==> config.mk <==
export PLATFORM = ihp-sg13g2
export DESIGN_NAME = proc_sequencer
export DESIGN_NICKNAME = d
export VERILOG_FILES = /design/src/rtl/proc_pkg.sv /design/src/rtl/proc_result_buf.sv /design/src/rtl/proc_sequencer.sv
export SDC_FILE = /design/constraint.sdc
export NUM_CORES = 1
export LEC_CHECK = 0
export ABC_AREA = 1
export BUFFER_PORTS_ARGS = -buffer_cell sg13g2_buf_2
export CELL_PAD_IN_SITES_DETAIL_PLACEMENT = 0
export CELL_PAD_IN_SITES_GLOBAL_PLACEMENT = 2
export CORE_ASPECT_RATIO = 1.4
export CORE_MARGIN = 20
export CORE_UTILIZATION = 40
export CTS_CLUSTER_DIAMETER = 50
export CTS_CLUSTER_SIZE = 7
export DETAILED_ROUTE_END_ITERATION = 6
export PLACE_DENSITY = 0.82
export SETUP_SLACK_MARGIN = 0.5
export SLEW_MARGIN = 20
export SYNTH_ARGS = -nofsm -noshare
export SYNTH_HDL_FRONTEND = slang
export SYNTH_HIERARCHICAL = 1
export SYNTH_SLANG_ARGS = --single-unit
==> constraint.sdc <==
create_clock -name clk -period 2.4 [get_ports clk]
set_input_delay 0.24 -clock clk [delete_from_list [all_inputs] [get_ports clk]]
set_output_delay 0.24 -clock clk [all_outputs]
set_load 0.005 [all_outputs]
==> src/rtl/proc_pkg.sv <==
// proc_pkg: shared FSM encoding, widths and default completion state for the processor sequencer.
package proc_pkg;
  typedef enum logic [1:0] {IDLE, ISSUE, WAIT, FINISH} fsm_e;
  localparam int PC_W = 3;
  localparam int STATE_W = 4;
  localparam int DATA_W = 16;
  localparam int FLAG_W = 3;
  localparam int DEPTH = 8;
  localparam logic [STATE_W-1:0] DONE_STATE_DEF = 4'b0011;
endpackage

==> src/rtl/proc_result_buf.sv <==
// proc_result_buf: 8x19 result register file, one write port, registered read port, clearable valid bits.
module proc_result_buf
  import proc_pkg::*;
(
  input  logic              clk,
  input  logic              rst,
  input  logic              we,
  input  logic              clr,
  input  logic [PC_W-1:0]   waddr,
  input  logic [DATA_W-1:0] wdata,
  input  logic [FLAG_W-1:0] wflags,
  input  logic [PC_W-1:0]   raddr,
  output logic [DATA_W-1:0] rd_data,
  output logic [FLAG_W-1:0] rd_flags,
  output logic              rd_valid
);
  logic [DATA_W+FLAG_W-1:0] mem_q [DEPTH];
  logic [DEPTH-1:0] valid_q, valid_d;
  logic [DATA_W+FLAG_W-1:0] rd_q;
  logic rd_valid_q;
  always_comb begin
    valid_d = clr ? '0 : valid_q;
    if (we) valid_d[waddr] = 1'b1;
  end
  // Reads sample the pre-edge contents, so a same-cycle write is not visible yet.
  always_ff @(posedge clk) begin
    if (we) mem_q[waddr] <= {wdata, wflags};
    if (!rst) begin
      valid_q <= '0;
      rd_q <= '0;
      rd_valid_q <= 1'b0;
    end else begin
      valid_q <= valid_d;
      rd_q <= mem_q[raddr];
      rd_valid_q <= valid_q[raddr];
    end
  end
  assign {rd_data, rd_flags} = rd_q;
  assign rd_valid = rd_valid_q;
endmodule

==> src/rtl/proc_sequencer.sv <==
// proc_sequencer: handshake-driven pc stepping with result capture; optional watchdog via PROC_SEQ_WATCHDOG_EN.
module proc_sequencer
  import proc_pkg::*;
#(
  parameter logic [STATE_W-1:0] DONE_STATE = DONE_STATE_DEF,
  parameter int TIMEOUT_CYCLES = 64
) (
  input  logic               clk,
  input  logic               rst,
  input  logic               start,
  input  logic               abort,
  input  logic [PC_W-1:0]    start_pc,
  input  logic [PC_W-1:0]    end_pc,
  output logic               run,
  output logic [PC_W-1:0]    pc,
  input  logic [STATE_W-1:0] state,
  input  logic [DATA_W-1:0]  ALU_result,
  input  logic [FLAG_W-1:0]  flags,
  output logic               busy,
  output logic               done,
  output logic               timeout,
  output logic [3:0]         retired,
  input  logic [PC_W-1:0]    rd_addr,
  output logic [DATA_W-1:0]  rd_data,
  output logic [FLAG_W-1:0]  rd_flags,
  output logic               rd_valid
);
  fsm_e fsm_q, fsm_d;
  logic [PC_W-1:0] pc_q, pc_d;
  logic [3:0] retired_q, retired_d;
  logic [STATE_W-1:0] prev_state_q;
  logic timeout_q, timeout_d;
  logic complete, expire, we, clr;
`ifdef PROC_SEQ_WATCHDOG_EN
  localparam int WD_W = $clog2(TIMEOUT_CYCLES + 1);
  logic [WD_W-1:0] wd_q, wd_d;
  always_comb wd_d = fsm_q == WAIT ? wd_q + 1'b1 : '0;
  always_ff @(posedge clk) wd_q <= !rst ? '0 : wd_d;
  assign expire = fsm_q == WAIT && wd_q == WD_W'(TIMEOUT_CYCLES - 1);
`else
  logic unused_timeout_cycles;
  assign unused_timeout_cycles = TIMEOUT_CYCLES[0];
  assign expire = 1'b0;
`endif
  // Only the rising edge into DONE_STATE counts, so a held state retires once.
  assign complete = fsm_q == WAIT && state == DONE_STATE && prev_state_q != DONE_STATE;
  always_comb begin
    fsm_d = fsm_q;
    pc_d = pc_q;
    retired_d = retired_q;
    timeout_d = 1'b0;
    we = 1'b0;
    clr = 1'b0;
    if (fsm_q == IDLE) begin
      if (start) begin
        fsm_d = ISSUE;
        pc_d = start_pc;
        retired_d = '0;
        clr = 1'b1;
      end
    end else if (abort) fsm_d = IDLE;
    else if (fsm_q == ISSUE) fsm_d = WAIT;
    else if (fsm_q == FINISH) fsm_d = IDLE;
    else if (complete) begin
      we = 1'b1;
      retired_d = retired_q + 1'b1;
      fsm_d = pc_q == end_pc ? FINISH : ISSUE;
      pc_d = pc_q == end_pc ? pc_q : pc_q + 1'b1;
    end else if (expire) begin
      fsm_d = IDLE;
      timeout_d = 1'b1;
    end
  end
  always_ff @(posedge clk) begin
    if (!rst) begin
      fsm_q <= IDLE;
      pc_q <= '0;
      retired_q <= '0;
      prev_state_q <= '0;
      timeout_q <= 1'b0;
    end else begin
      fsm_q <= fsm_d;
      pc_q <= pc_d;
      retired_q <= retired_d;
      prev_state_q <= state;
      timeout_q <= timeout_d;
    end
  end
  proc_result_buf u_buf (
    .clk(clk), .rst(rst), .we(we), .clr(clr), .waddr(pc_q), .wdata(ALU_result), .wflags(flags),
    .raddr(rd_addr), .rd_data(rd_data), .rd_flags(rd_flags), .rd_valid(rd_valid)
  );
  assign run = fsm_q == ISSUE || fsm_q == WAIT;
  assign busy = run;
  assign done = fsm_q == FINISH;
  assign timeout = timeout_q;
  assign pc = pc_q;
  assign retired = retired_q;
endmodule

==> parameters.txt, run 1 <==
Parameter                              Value

Status
  Status    finished with violations
  Violations in the final reports    max-fanout violations

Route
  Routed vias    about 7600
  Number of vias per cell after detailed routing    5.20
  Wire length on Metal2    19.8 mm
  Post-route DRC violation count    0
  1st-iter DRT viols    273
  Detailed-route wire length    between 30 and 40 mm
  Wire length per cell    23.5 um
  Sum of Metal3 wire segment lengths after detailed routing    between 10 and 15 mm
  Initial DRT Pass Iterations    4
  Routed Metal4 length    778 um
  Antenna-violating nets left    0

Layout
  Fillcell total    2563
  Final core area utilization    0.491
  Inserted Diodes    0
  Final net count    approximately 1500
  Finished Layout Cells    1469
  Post-route design area    0.0207 sq mm
  Ratio of cells with drive above 1 in the final layout    0.0926
  Area added between synthesis and finish    20.9%

Timing
  Setup WS post-layout    0.654 ns
  Worst clock skew    0.00951 ns
  Relative max-transition margin    0.895
  Highest achievable clock rate    573 MHz
  Pins over their fanout limit    1
  Final count of hold timing violations    0
  Final worst-path cycle share    0.727
  Setup repair after global routing missed its margin    false
  Pin slew with the least headroom to its limit    0.263 ns
  Shortest clock period the worst path allows after layout    1.75 ns
  Final setup violating endpoints    0
  Setup Total Neg Slack    0 ns
  Count of final max-slew check failures    0
  Hold slack final    roughly 0.023 ns

Critical path
  Startpoint type of the worst setup path    input port
  Highest cell delay on the worst timing path    0.35 ns
  Type of the worst setup path    input port to register
  Reg-to-reg startpoint    fsm_q[1]$_SDFFE_PN0P_
  Cell at the slowest stage of the critical path    dlygate4sd3_1
  CP cell instances    dlygate4sd3_1, buf_2, nand2_1, nor3_2, nand3_1, nor2_2, nand2_1, inv_2, nand2_2, buf_1, buf_1, o21ai_1
  Required arrival time at the worst endpoint    2.65 ns
  Critical Path End Type    register
  Max FO, Critical Path    8
  Arr. time, crit path    1.99 ns
  Launching element of the worst setup path    state[0]

Logic synthesis
  Average footprint of a synthesized cell    15.3 sq um
  Top-area cell type share of the netlist area    0.552
  Most used flip-flop cell after synthesis    dfrbpq_1
  Post-synthesis cell area    ~0.017 sq mm
  Register area share after synthesis    0.552
  Register bit count reported by yosys    roughly 190
  Area contributors post-synth    dfrbpq_1 (55%), nand2_1 (13%), o21ai_1 (8.1%)
  Syn. warnings    4
  Top-count cell post-synth    nand2_1
  Library cell with the largest summed area after synthesis    dfrbpq_1
  Yosys cell types    26
  Cell count after synthesis    between 1000 and 1500
  Synth top cells by count    nand2_1 (299), dfrbpq_1 (193), o21ai_1 (153)

Hold path
  Class of the most critical hold timing path    input port to register
  Beginning of the worst hold path    state[1]

Run
  Reported max-cap violation count    0

Clock network
  Depth of the CTS H-tree    5
  Clock latency reported for the late side of the worst-skew pair    0.38 ns
  Clock tree from TritonCTS    built
  Number of buffers created by CTS    49
  Post-CTS clock slew at the launch and capture registers of the worst setup and hold paths    0.03 ns
  Clock Path Buffers    3
  Clock sinks    193
  Clock root cell    buf_8

Global routing
  Vias in the first global route    between 7000 and 8000
  Aggregate global-route resource usage    0.0772
  Antenna violations before repair    0
  Largest net degree at the start of global routing    17
  First-pass GRT wire length    53.0 mm
  Global route overflow    0

Floorplanning
  Row Count    64
  Number of well taps    0
  X dimension of the die    around 210 um
  Die area    ~0.061 sq mm
  Die height    285 um
  Boundary pin count    67
  Initial core utilization    0.406
  Core box area    0.0422 sq mm

Place
  Cell Area, Placed    0.0190 sq mm
  Number of input and output port buffers inserted    65
  Detailed-placement wirelength estimate    26.6 mm
  Worst setup timing slack at the placement stage    approximately 0.60 ns
  Last weighted congestion value of the routability-driven placer    0.506
  Placed Cells incl. Taps    1406

Power
  Overall power after layout    7.76 mW
  Leakage power figure    about 1400 nW
  Power density over the cells    375 mW/mm^2
  Worst ir drop on vdd    around 14 mV
area by class of cell:
class                   count  area, sq um  share of cell area
flip-flops and latches    193         9450               0.457
multi-input cells         742         6210               0.300
clock buffers              49         1500              0.0726
repair buffers            173         1490              0.0718
tie cells                 194         1410              0.0680
inverters                 117          644              0.0311
clock inverters             1         5.44            0.000263
repair_timing:
item / 4_1_cts / 5_1_grt
resized for setup: 0 / 2
setup buffers: 0 / 1
setup endpoints to repair: 0 / 10
endpoints found under the hold margin: 3 / 9
hold buffers: 3 / 9
state kept, by name, indices dropped and copies added, names as in the netlist:
name / count
pc: 3
prev_state_q: 4
retired: 4
u_buf/valid_q: 8
fsm_q: 2
u_buf/mem_q: 152
u_buf/rd_q: 19
u_buf/rd_valid: 1
power by group:
group	total (mW)	switching, mW	internal, mW
sequential	4.41	0.0228	4.39
combinational	0.379	0.238	0.141
clock	2.97	0.992	1.98
path summary, 6_finish.rpt:
| path | end | slack (ns) | depth (start not counted) |
|---|---|---|---|
| max | u_buf/mem_q[3][0]$_DFFE_PP_ | 0.65 | 12 |
| min | prev_state_q[1]$_SDFF_PN0_ | 0.02 | 3 |
| max reg2reg | u_buf/mem_q[3][0]$_DFFE_PP_ | 0.69 | 9 |
| min reg2reg | u_buf/mem_q[6][9]$_DFFE_PP_ | 0.28 | 2 |
per-layer routing:
layer / part of all wire / global-route usage / vias up
Metal1: - / - / 4187
Metal3: 0.40 / 0.115 / 90
Metal4: 0.023 / 0.00122 / 0
Metal2: 0.57 / 0.201 / 3362
Metal5: 0 / 0 / -
cells by family after synthesis:
group,count (synthesis),share of synthesized area
AOI/OAI and AO/OA,172,0.0912
xor gates and xnor gates,5,0.00424
buffers and inverters,184,0.0842
DFF,193,0.552
other,3,0.00127
and+or+nand+nor,565,0.267
worst max-delay path, delay by kind of cell:
kind	cells	cell delay (ns)
AO/OA/AOI/OAI	1	0.11
buffers and inverters	5	0.91
AND/OR/NAND/NOR	6	0.75
layout by cell type (no fill, tap or decap):
| cell type | n |
|---|---|
| buf_8 | 33 |
| a21oi_1 | 18 |
| tiehi | 193 |
| dfrbpq_1 | 193 |
| nor2b_2 | 2 |
| o21ai_1 | 153 |
| nor3_1 | 1 |
| inv_2 | 4 |
| nand2_2 | 8 |
| nor2_2 | 3 |
| buf_16 | 16 |
| a22oi_1 | 1 |
| nand2_1 | 299 |
| xor2_1 | 1 |
| inv_1 | 114 |
| and2_1 | 1 |
| buf_1 | 93 |
| nand2b_2 | 1 |
| tielo | 1 |
| xnor2_1 | 4 |
| nand3_1 | 111 |
| dlygate4sd3_1 | 12 |
| nor2b_1 | 46 |
| nor2_1 | 29 |
| nor3_2 | 1 |
| buf_2 | 68 |
| nand2b_1 | 63 |
No activity file was read; power rests on OpenSTA's default activity.
==> run 2, diff against run 1 <==
clock period = 1.7 ns   (was 2.4 ns; I/O delays follow)
==> run 2 against run 1 <==
  * The flow still finishes with violations (max-fanout violations)
  * Global-route usage grew 0.12 points
  * Combinational power increased by 50%
  * Wire length increased by 2.9%
  * Cell count rose by 4.1%
  * Critical path type is now register to register
  * Largest power group unchanged
==> parameters.txt, run 2 (same netlist as run 1, synthesis figures left out) <==
Parameter                              Value

Status
  Status    finished with violations
  Violations in the final reports    max-fanout violations

Layout
  Final core area utilization    0.542 (+0.0508)
  Area added between synthesis and finish    33.5%
  Commonest non-fill, non-tap cells in the layout    nand2_1 (264), tiehi (193), dfrbpq_1 (189)
  Most common cell after layout, fill and taps aside    nand2_1
  Largest reg by FF count    u_buf/mem_q
  Registers with the highest flip-flop counts    u_buf/mem_q: 152 flops, u_buf/rd_q: 19 flops, u_buf/valid_q: 8 flops
  Ratio of cells with drive above 1 in the final layout    0.165 (+0.0729)
  Max reg flops    152 (unchanged)
  Inserted Diodes    0 (unchanged)
  Finished Layout Cells    1529 (+4.1%)
  Final net count    1565 (+3.9%)
  Fillcell total    2426 (-5.3%)

Route
  1st-iter DRT viols    272 (-0.37%)
  Detailed-route wire length    35.5 mm (+2.9%)
  Post-route DRC violation count    0 (unchanged)
  Number of vias per cell after detailed routing    5.06 (-2.7%)
  Antenna-violating nets left    0 (unchanged)
  Routed vias    7736 (+1.3%)
  Initial DRT Pass Iterations    4 (unchanged)
  Wire length per cell    23.2 um (-1.1%)

Critical path
  Required arrival time at the worst endpoint    1.94 ns (-0.71 ns)
  Highest cell delay on the worst timing path    0.19 ns (-0.16 ns)
  Type of the worst setup path    register to register
  Startpoint type of the worst setup path    register
  CP cell instances    nor2b_2, nand3_1, nor2_2, nor2b_2, nand2b_2, buf_4, buf_4, o21ai_1
  Cell at the slowest stage of the critical path    dfrbpq_2
  Arr. time, crit path    1.49 ns (-0.50 ns)
  Max FO, Critical Path    8 (unchanged)
  Critical Path End Type    register

Floorplanning
  Boundary pin count    67 (unchanged)
  Row Count    64 (unchanged)
  Die height    285 um (unchanged)
  Initial core utilization    0.406 (unchanged)
  X dimension of the die    215 um (unchanged)
  Number of well taps    0 (unchanged)
  Core box area    0.0422 sq mm (unchanged)
  Die area    0.0612 sq mm (unchanged)

Timing
  Relative max-transition margin    0.891 (-0.00381)
  Setup repair after global routing missed its margin    true
  Final worst-path cycle share    0.735
  Hold slack final    0.0321 ns (+0.00944 ns)
  Shortest clock period the worst path allows after layout    approximately 1.2 ns
  Setup Total Neg Slack    0 ns (unchanged)
  Count of final max-slew check failures    0 (unchanged)
  Highest achievable clock rate    801 MHz
  Worst clock skew    0.00371 ns (-0.00580 ns)
  Final setup violating endpoints    0 (unchanged)
  Pin slew with the least headroom to its limit    0.273 ns (+0.00955 ns)
  Pins over their fanout limit    1 (unchanged)
  Final count of hold timing violations    0 (unchanged)

Global routing
  Global route overflow    0 (unchanged)
  Vias in the first global route    7918 (+1.8%)
  First-pass GRT wire length    54.0 mm (+1.9%)
  Aggregate global-route resource usage    0.0784 (+0.00118)
  Largest net degree at the start of global routing    17 (unchanged)
  Antenna violations before repair    0 (unchanged)

Hold path
  Class of the most critical hold timing path    input port to register

Clock network
  Clock tree from TritonCTS    built
  Clock root cell    buf_8
  Number of buffers created by CTS    49 (unchanged)
  Clock sinks    193 (unchanged)
  Post-CTS clock slew at the launch and capture registers of the worst setup and hold paths    0.03 ns (about the same)
  Clock Path Buffers    3 (unchanged)
  Clock latency reported for the late side of the worst-skew pair    0.38 ns (about the same)
  Depth of the CTS H-tree    5 (unchanged)

Place
  Detailed-placement wirelength estimate    26.8 mm (+0.97%)
  Placed Cells incl. Taps    1420 (+1.0%)
  Number of input and output port buffers inserted    65 (unchanged)
  Last weighted congestion value of the routability-driven placer    0.507 (about the same)

Power
  Leakage power figure    1340 nW (-6.2%)
  Worst ir drop on vdd    15.3 mV (+10%)
  Power density over the cells    481 mW/mm^2 (+28%)
  Overall power after layout    11.0 mW (+42%)

Run
  Reported max-cap violation count    0 (unchanged)
[run 2: path summary, 6_finish.rpt]
path,start,endpoint,slack (ns),depth (start not counted)
setup / recovery,fsm_q[1]$_SDFFE_PN0P_,u_buf/mem_q[6][0]$_DFFE_PP_,0.45,8
hold / removal,start,fsm_q[0]$_SDFFE_PN0P_,0.03,3
hold reg to reg,u_buf/mem_q[1][13]$_DFFE_PP_,u_buf/mem_q[1][13]$_DFFE_PP_,0.28,2
setup reg to reg,fsm_q[1]$_SDFFE_PN0P_,u_buf/mem_q[6][0]$_DFFE_PP_,0.45,8
[run 2: through the flow]
| stage | setup slack [ns] | area (sq um) |
|---|---|---|
| 6_report | 0.451 | 22900 |
| 5_1_grt | 0.350 | 22900 |
| 3_5_place_dp | 0.214 | 19200 |
| 2_1_floorplan | 0.502 | 18500 |
| 4_1_cts | 0.465 | 21500 |
| 3_3_place_gp | 0.232 | 19200 |
[run 2: layout make-up]
class	count	area (sq um)	area share
inverter	117	659	0.0288
clock buffer	50	1510	0.0661
sequential	193	9460	0.414
clock inverter	1	5.44	0.000238
tie	194	1410	0.0616
timing repair buffer	232	3430	0.150
multi-input combinational	742	6380	0.279
[run 2: report_power, final]
group          switching (mW)  internal (mW)
Combinational           0.344          0.223
Sequential             0.0328           6.19
Clock                    1.39           2.80
[run 2: worst max-delay path, delay by kind of cell (launching register included)]
family          cells  cell delay (ns)
compound gates      1             0.09
buf+inv             2             0.22
flops               1             0.19
simple gates        5             0.62
[run 2: what timing repair did]
item | 4_1_cts | 5_1_grt
setup buffers | 10 | 26
pin swaps | 3 | 8
hold buffers | 22 | 0
hold endpoints to repair | 22 | 0
gates resized for setup | 57 | 138
setup endpoints to repair | 157 | 156
[run 2: routing by layer]
metal	part of all wire	routed length [um]	global-route usage
Metal5	0	0	0
Metal4	0.010	356	0
Metal3	0.39	13900	0.114
Metal2	0.60	21200	0.209
